### src/rtl/add_residue_guard.sv
// add_residue_guard: wraps an external combinational adder, checks each
// {carry, sum} result with a mod-3 residue code, re-evaluates on mismatch
// up to MAX_RETRY times, and reports uncorrectable results with statistics.
module add_residue_guard #(
  parameter int WIDTH     = 16,
  parameter int MAX_RETRY = 2,
  parameter int ERR_CNT_W = 8
) (
  input  logic                 clk,
  input  logic                 rst_n,
  input  logic                 in_valid,
  output logic                 in_ready,
  input  logic [WIDTH-1:0]     in_a,
  input  logic [WIDTH-1:0]     in_b,
  input  logic                 in_cin,
  output logic [WIDTH-1:0]     add_a,
  output logic [WIDTH-1:0]     add_b,
  output logic                 add_cin,
  input  logic [WIDTH-1:0]     add_sum,
  input  logic                 add_cout,
  output logic                 out_valid,
  input  logic                 out_ready,
  output logic [WIDTH:0]       out_res,
  output logic                 out_err,
  output logic [2:0]           out_retries,
  output logic [ERR_CNT_W-1:0] err_count,
  output logic                 err_sticky,
  input  logic                 clr_err
);

  localparam logic [1:0] S_IDLE  = 2'd0;
  localparam logic [1:0] S_EVAL  = 2'd1;
  localparam logic [1:0] S_CHECK = 2'd2;
  localparam logic [1:0] S_DONE  = 2'd3;

  localparam logic [2:0]           RETRY_LIMIT = 3'(MAX_RETRY);
  localparam logic [ERR_CNT_W-1:0] CNT_ONE     = {{(ERR_CNT_W-1){1'b0}}, 1'b1};

  logic [1:0]           state_q, state_d;
  logic [WIDTH-1:0]     add_a_q, add_a_d;
  logic [WIDTH-1:0]     add_b_q, add_b_d;
  logic                 add_cin_q, add_cin_d;
  logic [WIDTH:0]       res_q, res_d;
  logic                 err_q, err_d;
  logic [2:0]           retries_q, retries_d;
  logic [ERR_CNT_W-1:0] err_cnt_q, err_cnt_d;
  logic                 sticky_q, sticky_d;

  logic [1:0]           res_expected;
  logic [1:0]           res_actual;
  logic                 uncorrectable;

  // Residue mod 3: since 4 == 1 (mod 3), even bit positions weigh 1 and
  // odd positions weigh 2; accumulate the weights, then reduce.
  function automatic logic [1:0] mod3(input logic [WIDTH:0] v);
    logic [7:0] acc;
    logic [7:0] m;
    acc = 8'd0;
    for (int i = 0; i <= WIDTH; i++) begin
      if (v[i]) acc = acc + (i[0] ? 8'd2 : 8'd1);
    end
    m = acc % 8'd3;
    return m[1:0];
  endfunction

  // Residue of (ra + rb + cin); the raw sum never exceeds 5.
  function automatic logic [1:0] add_mod3(input logic [1:0] ra,
                                          input logic [1:0] rb,
                                          input logic       c);
    logic [2:0] s;
    s = {1'b0, ra} + {1'b0, rb} + {2'b00, c};
    if (s >= 3'd3) s = s - 3'd3;
    return s[1:0];
  endfunction

  // Residues are taken from registered operands and the registered result,
  // so the check never depends on adder settling within the CHECK cycle.
  always_comb begin
    res_expected = add_mod3(mod3({1'b0, add_a_q}), mod3({1'b0, add_b_q}), add_cin_q);
    res_actual   = mod3(res_q);
  end

  // Sequencer: accept, evaluate, check with bounded retry, hold until taken.
  always_comb begin
    state_d       = state_q;
    add_a_d       = add_a_q;
    add_b_d       = add_b_q;
    add_cin_d     = add_cin_q;
    res_d         = res_q;
    err_d         = err_q;
    retries_d     = retries_q;
    uncorrectable = 1'b0;
    case (state_q)
      S_IDLE: begin
        if (in_valid) begin
          add_a_d   = in_a;
          add_b_d   = in_b;
          add_cin_d = in_cin;
          retries_d = 3'd0;
          err_d     = 1'b0;
          state_d   = S_EVAL;
        end
      end
      S_EVAL: begin
        res_d   = {add_cout, add_sum};
        state_d = S_CHECK;
      end
      S_CHECK: begin
        if (res_expected == res_actual) begin
          err_d   = 1'b0;
          state_d = S_DONE;
        end else if (retries_q < RETRY_LIMIT) begin
          retries_d = retries_q + 3'd1;
          state_d   = S_EVAL;
        end else begin
          err_d         = 1'b1;
          uncorrectable = 1'b1;
          state_d       = S_DONE;
        end
      end
      S_DONE: begin
        if (out_ready) state_d = S_IDLE;
      end
      default: state_d = S_IDLE;
    endcase
  end

  // Error statistics; a clear in the same cycle as a new error wins.
  always_comb begin
    err_cnt_d = err_cnt_q;
    sticky_d  = sticky_q;
    if (clr_err) begin
      err_cnt_d = '0;
      sticky_d  = 1'b0;
    end else if (uncorrectable) begin
      sticky_d = 1'b1;
      if (err_cnt_q != {ERR_CNT_W{1'b1}}) err_cnt_d = err_cnt_q + CNT_ONE;
    end
  end

  // State and datapath registers; reset aborts any transaction in flight.
  always_ff @(posedge clk or negedge rst_n) begin
    if (!rst_n) begin
      state_q   <= S_IDLE;
      add_a_q   <= '0;
      add_b_q   <= '0;
      add_cin_q <= 1'b0;
      res_q     <= '0;
      err_q     <= 1'b0;
      retries_q <= 3'd0;
      err_cnt_q <= '0;
      sticky_q  <= 1'b0;
    end else begin
      state_q   <= state_d;
      add_a_q   <= add_a_d;
      add_b_q   <= add_b_d;
      add_cin_q <= add_cin_d;
      res_q     <= res_d;
      err_q     <= err_d;
      retries_q <= retries_d;
      err_cnt_q <= err_cnt_d;
      sticky_q  <= sticky_d;
    end
  end

  assign in_ready    = (state_q == S_IDLE);
  assign out_valid   = (state_q == S_DONE);
  assign add_a       = add_a_q;
  assign add_b       = add_b_q;
  assign add_cin     = add_cin_q;
  assign out_res     = res_q;
  assign out_err     = err_q;
  assign out_retries = retries_q;
  assign err_count   = err_cnt_q;
  assign err_sticky  = sticky_q;

endmodule

### config.mk
export PLATFORM = asap7
export DESIGN_NAME = add_residue_guard
export DESIGN_NICKNAME = d
export VERILOG_FILES = /design/src/rtl/add_residue_guard.sv
export SDC_FILE = /design/constraint.sdc
export NUM_CORES = 1
export LEC_CHECK = 0
export BUFFER_PORTS_ARGS = -buffer_cell BUFx2_ASAP7_75t_R
export CORE_AREA = 1 1 16.2 16.4
export CORNER = BC
export DETAILED_ROUTE_END_ITERATION = 8
export DIE_AREA = 0 0 17.2 17.4
export GPL_ROUTABILITY_DRIVEN = 0
export GPL_TIMING_DRIVEN = 0
export MAX_ROUTING_LAYER = M5
export PLACE_DENSITY_LB_ADDON = 0.05
export SLEW_MARGIN = 30
export SYNTH_ARGS = -nofsm -noshare
export SYNTH_HDL_FRONTEND = slang
export SYNTH_SLANG_ARGS = --single-unit
### constraint.sdc
# times in ps, capacitances in fF
create_clock -name clk -period 825 [get_ports clk]
set_input_delay 123.75 -clock clk [delete_from_list [all_inputs] [get_ports clk]]
set_output_delay 123.75 -clock clk [all_outputs]
set_load 5 [all_outputs]
==> metrics.txt, run 1 <==
via count=between 6,000 and 7,000; status=complete, no violations; total clock sinks=65; critical path required time=~860 ps; Slew Limit Fails=0; first-pass GRT wire length=3200 um; vias in the first global route=6,658; DR vias/cell=6.73; DRT Pass-1 Iters=4; Crit Path Category=flip-flop to flip-flop; arrival time at the worst endpoint=833 ps; Async SR Flop Fraction=100%; DRT Wirelength=2020 um; Die Width=17.2 um; fin crit share=96.5%; Clock Tree Root=BUFx4; Inserted Diodes=0; worst setup margin=29.0 ps; Critical Path Source Type=flip-flop; Area Growth Syn to Fin=21.1%; M3 wire length=about 1000 um; Slew @ Worst Pin=87.8 ps; Min Hold Slack=about 40 ps; Std-Cell Rows=56; critical path capture point type=flip-flop; Post-DP Area=106 um^2; die area=approximately 300 um^2; Slowest cell on crit path=DFFASRHQNx1; clk buf depth=2; Min Clock Period, post-route=approximately 800 ps; Hold Violations, Final=0; R2R Path Start=add_b[0]; Initial Utilization=39.3%; cts bufs inserted=9; Mapped Area=90.3 um^2; Post-CTS Hold Fix Bufs=0; Avg Cell Area, Syn=0.129 um^2; final instance area=109 um^2; clock insertion delay at the later pin of the skew report=49 ps; maximum clock frequency=1260 MHz; M2 WL=811 um; grt total ovfl=0; Setup Viol. Count Final=0; yosys warns=1; IO Port Bufs=around 120; clock slew at reported path FFs=19 ps; # Max-Cap Violations=0; H-tree depth=3; synthesized flop and latch total=between 60 and 70; chip height=approximately 17 um; post-DP HPWL=between 1500 and 2000 um; Crit Path Max Fanout=10; Sum Neg Setup Slack=0 ps; Slew HR=around 73%; GRT Total Usage=10.6%; Post-synth top flop=DFFASRHQNx1; CTS tree=done; R2R Setup Slk=29 ps; cells after synthesis=699; drt wl/cell=1.96 um; Distinct cells, synth=45; crit path from=add_b[0]; IO Count=120; layout cell share with drive strength beyond 1=39.2%; post-synthesis sequential area ratio=27.3%; min-delay worst type=flip-flop to flip-flop; dpl ws=-53.4 ps; antenna viol nets, final=0; wire length on M4=122 um; Nets=983; RSZ-0062 raised after global routing=no; DRC=0; hold path start=err_sticky; Largest stage delay, worst path=about 53 ps; clk_skew=4.71 ps; largest net degree at the start of global routing=28; total core area=roughly 230 um^2; drt initial violations=between 150 and 200
## registers in the layout, indices dropped and copies added (netlist names)
signal / flops
state_q: 2
add_a: 16
add_cin: 1
err_sticky: 1
err_count: 8
out_res: 17
out_err: 1
add_b: 16
out_retries: 3
## stage by stage
stage,util [%],cells
floorplan,-,763
detailed placement,46.1,996
global placement,45.7,993
global route,47.6,1031
finish,47.6,1031
CTS,47.1,1017
## cell usage in the layout (no fill, tap or decap), types with 4 or more instances in the layout
master and n:
FAx1 14, XNOR2x1 6, AO32x1 4, NAND2x1 28, OR3x1 30, AND5x1 10, AO21x1 85, AND2x2 23
NAND3x1 5, OR4x1 12, NOR3x1 4, BUFx4 9, AOI21x1 14, OAI21x1 11, MAJx2 16, DFFASRHQNx1 65
TIEHIx1 65, OA211x2 7, BUFx2 143, XOR2x2 15, AND4x1 13, OR2x2 18, INVx1 84, BUFx3 19
NOR2x1 67, XNOR2x2 62, OR5x1 8, AND3x1 19, AOI211x1 5, OA21x2 14
## path summary, 6_finish.rpt
kind                                      to  cells past startpoint
worst min register to register    err_sticky                      1
worst min-delay path              err_sticky                      1
min in group asynchronous          add_a[15]                      2
worst max-delay path            err_count[4]                     30
max in group asynchronous         out_res[8]                      4
worst max register to register  err_count[4]                     30
## per-layer routing
metal	global-route usage (%)	up-vias	part of all wire, %
M7	-	-	0
M6	-	0	0
M5	2.21	0	3.2
M4	2.25	78	6.0
M3	16.9	329	50
M2	18.1	3816	40
M1	-	2714	-
## kinds of logic after synthesis
| logic type | count (synthesis) | share of synthesized area, % |
|---|---|---|
| flops | 65 | 27.3 |
| other cells | 1 | 0.0485 |
| xor+xnor | 83 | 14.8 |
| simple gates | 245 | 25.9 |
| buf+inv | 113 | 6.56 |
| fa+ha+maj | 30 | 5.49 |
| compound gates | 162 | 19.8 |
## worst max-delay path, delay by kind of cell, from the launching register on
| family | cells | cell delay [ps] |
|---|---|---|
| XOR/XNOR | 6 | 154 |
| AO/OA/AOI/OAI | 5 | 111 |
| buffers and inverters | 5 | 84 |
| adder cells (fa/ha/maj) | 5 | 180 |
| flip-flops | 1 | 53 |
| AND/OR/NAND/NOR | 9 | 195 |
## what timing repair did
action                     in CTS  in global routing
pin swaps                       3                 10
resized for setup               0                  2
setup buffers                   5                 14
setup endpoints to repair      12                  9
## area by class of cell
type / count / area, um^2
plain buffers: 27 / 2.16
clock buffers: 11 / 1.22
clock inverters: 5 / 0.452
fillers: 1252 / 120
inverters: 86 / 3.79
multi-input cells: 520 / 59.7
flip-flops and latches: 65 / 24.6
well taps: 112 / 3.27
tie cells: 65 / 2.84
repair buffers: 140 / 11.2
## synthesized netlist by cell type, drive strengths merged (15+ instances only)
cell type	n	area (um^2)
XOR2	15	2.41
DFFASRHQN	65	24.6
INV	86	3.76
BUF	27	2.16
XNOR2	68	11.0
AND2	24	2.16
OR3	32	2.89
MAJ	16	2.10
NAND2	28	2.45
NOR2	67	5.86
AO21	85	7.44
OR2	19	1.66
AND3	21	1.87
Power of run 1 is left out: the tool's default activity adds up to more than one toggle a clock period on the data nets, which glitch-free logic cannot reach.
==> run 2, diff against run 1 <==
CORE_AREA = 1 1 13.6 13.8   (was 1 1 16.2 16.4)
DIE_AREA = 0 0 14.6 14.8   (was 0 0 17.2 17.4)
clock period = 860 ps   (was 825 ps; I/O delays follow)
==> metrics.txt, run 2 (synthesized netlist as in run 1, its figures left out) <==
Area Growth Syn to Fin=19.0%; wire length on M4=161 um; Slew HR=between 60% and 70%; drt wl/cell=1.85 um; DRT Pass-1 Iters=4; cts bufs inserted=9; Clock Tree Root=BUFx4; status=complete, no violations; critical path required time=896 ps; vias in the first global route=6,717; total clock sinks=65; layout cell share with drive strength beyond 1=a little under two fifths; DR vias/cell=6.97; DRT Wirelength=1850 um; Std-Cell Rows=47; Initial Utilization=between 50% and 60%; M3 wire length=976 um; post-CTS sizing=0; min-delay worst type=flip-flop to flip-flop; Reg2Reg Depth=24; DRC=0; commonest non-fill, non-tap cells in the layout=BUFx2 (142), INVx1 (86), AO21x1 (85); Critical Path Source Type=flip-flop; IO Count=120; Hold Path Stages=1; largest net degree at the start of global routing=66; Crit Path Max Fanout=10; RSZ-0062 raised after global routing=no; first-pass GRT wire length=2980 um; post-DP HPWL=1460 um; grt total ovfl=0; Inserted Diodes=0; Nets=968; multi-input logic area=roughly 60 um^2; clk buf depth=2; R2R Path Start=out_res[4]; Min Hold Slack=40.0 ps; Slew Limit Fails=0; total core area=159 um^2; number of flip-flops in the largest register=17; Crit Path Category=flip-flop to flip-flop; CTS tree=done; Slew @ Worst Pin=~130 ps; Die Width=14.6 um; arrival time at the worst endpoint=870 ps; clock slew at reported path FFs=19 ps; most common cell after layout, fill and taps aside=BUFx2; H-tree depth=3; final instance area=107 um^2; hold path start=err_sticky; clk_skew=3.38 ps; antenna viol nets, final=0; IO Port Bufs=118; drt initial violations=191; Hold Violations, Final=0; die area=216 um^2; Sequential Area=24.6 um^2; critical path capture point type=flip-flop; maximum clock frequency=1200 MHz; Post-DP Area=about 100 um^2; # Max-Cap Violations=0; GRT Total Usage=13.7%; chip height=~15 um; crit path from=out_res[4]; via count=slightly below 7,000; FILL cells=890; Setup Viol. Count Final=0; Min Clock Period, post-route=833 ps; fin crit share=between 90% and 100%; clock insertion delay at the later pin of the skew report=49 ps; M2 WL=between 600 and 700 um; Post-CTS Hold Fix Bufs=0
[run 2: area by class of cell]
cell class | instances | share of cell area (%)
clock inverters | 6 | 0.733
plain buffers | 27 | 2.01
repair buffers | 125 | 9.01
tie cells | 65 | 2.65
flip-flops and latches | 65 | 22.9
multi-input cells | 520 | 55.5
well taps | 94 | 2.55
clock buffers | 10 | 1.07
inverters | 86 | 3.50
[run 2: timing repair]
item / in CTS / in global routing
pin swaps: 2 / 1
setup buffers: 4 / 1
endpoints found under the setup margin: 7 / 2
[run 2: final timing paths]
check                                    end  slack [ps]
worst max register to register  err_count[4]          27
worst min-delay path              err_sticky          40
worst max-delay path            err_count[4]          27
worst min register to register    err_sticky          40
max in group asynchronous         out_res[8]         706
min in group asynchronous           add_b[8]          81
[run 2: metal layers]
metal | part of all wire [%] | vias up | track usage (%)
M1 | - | 2684 | -
M2 | 34 | 3753 | 20.9
M3 | 53 | 433 | 23.4
M4 | 8.7 | 87 | 3.27
M5 | 4.5 | 0 | 3.35
M6 | 0 | 0 | -
M7 | 0 | - | -
[run 2: critical path: stages (launching register included)]
cell and delay (ps):
DFFASRHQNx1 61, XOR2x2 34, AND2x2 15, OA21x2 18
FAx1 70, XNOR2x2 35, FAx1 39, INVx1 20
FAx1 96, FAx1 55, BUFx3 20, XNOR2x2 29
OR5x1 25, AOI21x1 9, OR4x1 30, OR4x1 36
NAND2x1 26, AND5x1 35, AO32x1 23, OA31x2 25
AOI211x1 19, OA211x2 34, BUFx6f 20, NAND3x1 16
AND3x2 23
[run 2: stage by stage]
stage / setup TNS (ps) / setup slack [ps] / util [%] / cells
floorplan: 0 / 29.6 / - / 763
global placement: -16.8 / -8.84 / 65.7 / 975
detailed placement: -91.6 / -20.6 / 65.7 / 975
CTS: 0 / 29.4 / 67.1 / 995
global route: 0 / 4.37 / 67.6 / 998
finish: 0 / 26.9 / 67.6 / 998
Power of run 2 is left out for the same reason.
==> run 3, diff against run 2 <==
BUFFER_PORTS_ARGS = default   (was -buffer_cell BUFx2_ASAP7_75t_R)
CORE_AREA = 1 1 13.4 13.6   (was 1 1 13.6 13.8)
DIE_AREA = 0 0 14.4 14.6   (was 0 0 14.6 14.8)
DONT_BUFFER_PORTS = 1   (was default)
==> metrics.txt, run 3 (synthesized netlist as in run 1, its figures left out) <==
number of flip-flops in the largest register=17; drt initial violations=224; commonest non-fill, non-tap cells in the layout=INVx1 (86), AO21x1 (85), NOR2x1 (67); most common cell after layout, fill and taps aside=INVx1; cell count after placement=855; post-CTS sizing=0; Slew @ Worst Pin=132 ps; Nets=849; DRT Wirelength=1770 um; DRT Pass-1 Iters=4; fin crit share=96.8%; die area=between 200 and 250 um^2; Clock Tree Root=BUFx4; chip height=roughly 15 um; maximum clock frequency=~1200 MHz; arrival time at the worst endpoint=867 ps; Die Width=about 14 um; GRT Total Usage=13.2%; CTS tree=done; post-DP HPWL=1410 um; Initial Utilization=approximately three fifths; clk buf depth=2; total clock sinks=65; critical path required time=895 ps; Crit Path Category=flip-flop to flip-flop; hold path endpoint=err_sticky; Hold Violations, Final=0; Crit Path Max Fanout=10; status=complete, no violations; cts bufs inserted=9; Min Clock Period, post-route=832 ps; clk_skew=3.90 ps; critical path capture point type=flip-flop; H-tree depth=3; layout cell share with drive strength beyond 1=between 20% and 30%; first-pass GRT wire length=2790 um; # Max-Cap Violations=0; IO Count=120; min-delay worst type=flip-flop to flip-flop; DR vias/cell=approximately 7.3; total core area=154 um^2; DRC=0; terminus of the critical flop-to-flop path=err_count[4]; fin cells=877; Setup Viol. Count Final=0; fin util=between 60% and 70%; Inserted Diodes=0; Slew Limit Fails=0; CP most frequent cell=FAx1; largest net degree at the start of global routing=between 60 and 70; RSZ-0062 raised after global routing=no; vias in the first global route=6,097; hold path start=err_sticky; clock slew at reported path FFs=approximately 19 ps; R2R Path Start=add_b[4]; Hold Path Stages=1; Critical Path Source Type=flip-flop; Std-Cell Rows=46; Slew HR=58.8%; clock insertion delay at the later pin of the skew report=roughly 48 ps; R2R Setup Slk=roughly 28 ps; antenna viol nets, final=0; grt total ovfl=0; Reg2Reg Depth=29; Slowest cell on crit path=FAx1; via count=about 6,400; Largest stage delay, worst path=56 ps; Area Growth Syn to Fin=8.64%; IO Port Bufs=0; drt wl/cell=2.01 um
[run 3: changes by cell type in the layout (fill, tap and decap cells not counted)]
cell,change
BUFx2,-116
BUFx16f,-2
INVx5,-2
BUFx12,+1
BUFx3,+1
CKINVDCx5p33,-1
[run 3: repair_timing]
| action | CTS | global route |
|---|---|---|
| setup buffers | 3 | 3 |
| setup endpoints to repair | 9 | 7 |
| pin swaps | 2 | 1 |
| cloned | 0 | 0 |
| hold buffers | 0 | 0 |
[run 3: critical path: cells and delay by family, from the launching register on]
| family | cells | cell delay (ps) |
|---|---|---|
| compound gates | 5 | 114 |
| xor+xnor | 5 | 142 |
| buf+inv | 5 | 107 |
| simple gates | 9 | 194 |
| flops | 1 | 55 |
| fa+ha+maj | 5 | 198 |
[run 3: worst max path at each step]
| stage | slack, ps | start | cells past startpoint | end |
|---|---|---|---|---|
| 6_report | 28 | add_b[4] | 29 | err_count[4] |
| 5_1_grt | 0.4 | add_b[4] | 29 | err_count[4] |
| 2_1_floorplan | 30 | add_b[4] | 28 | err_count[1] |
| 4_1_cts | 17 | add_b[4] | 28 | err_count[4] |
| 3_3_place_gp | -22 | add_b[4] | 28 | err_count[4] |
| 3_5_place_dp | -29 | add_b[4] | 28 | err_count[1] |
[run 3: per-layer routing]
metal	share of wire (%)	GRT usage [%]	wire [um]	vias to the layer above
M7	0	-	0	-
M6	0	-	0	0
M5	4.8	3.04	84	0
M4	9.7	4.15	172	98
M3	51	21.8	905	380
M2	34	20.2	602	3442
M1	-	-	-	2448
[run 3: layout make-up]
class,instances,area [um^2]
Multi-Input combinational cell,520,59.6
Fill cell,833,55.5
Sequential cell,65,24.6
Inverter,86,3.76
Tie cell,65,2.84
Tap cell,92,2.68
Buffer,27,2.16
Clock buffer,13,1.53
Timing Repair Buffer,6,0.525
Clock inverter,3,0.262
[run 3: metrics by stage]
step	instance area (um^2)	setup TNS [ps]	worst slack (ps)	hold WS, ps
2_1_floorplan	93.0	0	29.6	38.2
3_3_place_gp	95.7	-101	-22.4	39.6
3_5_place_dp	95.7	-157	-28.7	40.9
4_1_cts	97.8	0	17.4	41.6
5_1_grt	98.1	0	0.399	42.5
6_report	98.1	0	27.9	41.1
Power of run 3 is left out for the same reason.
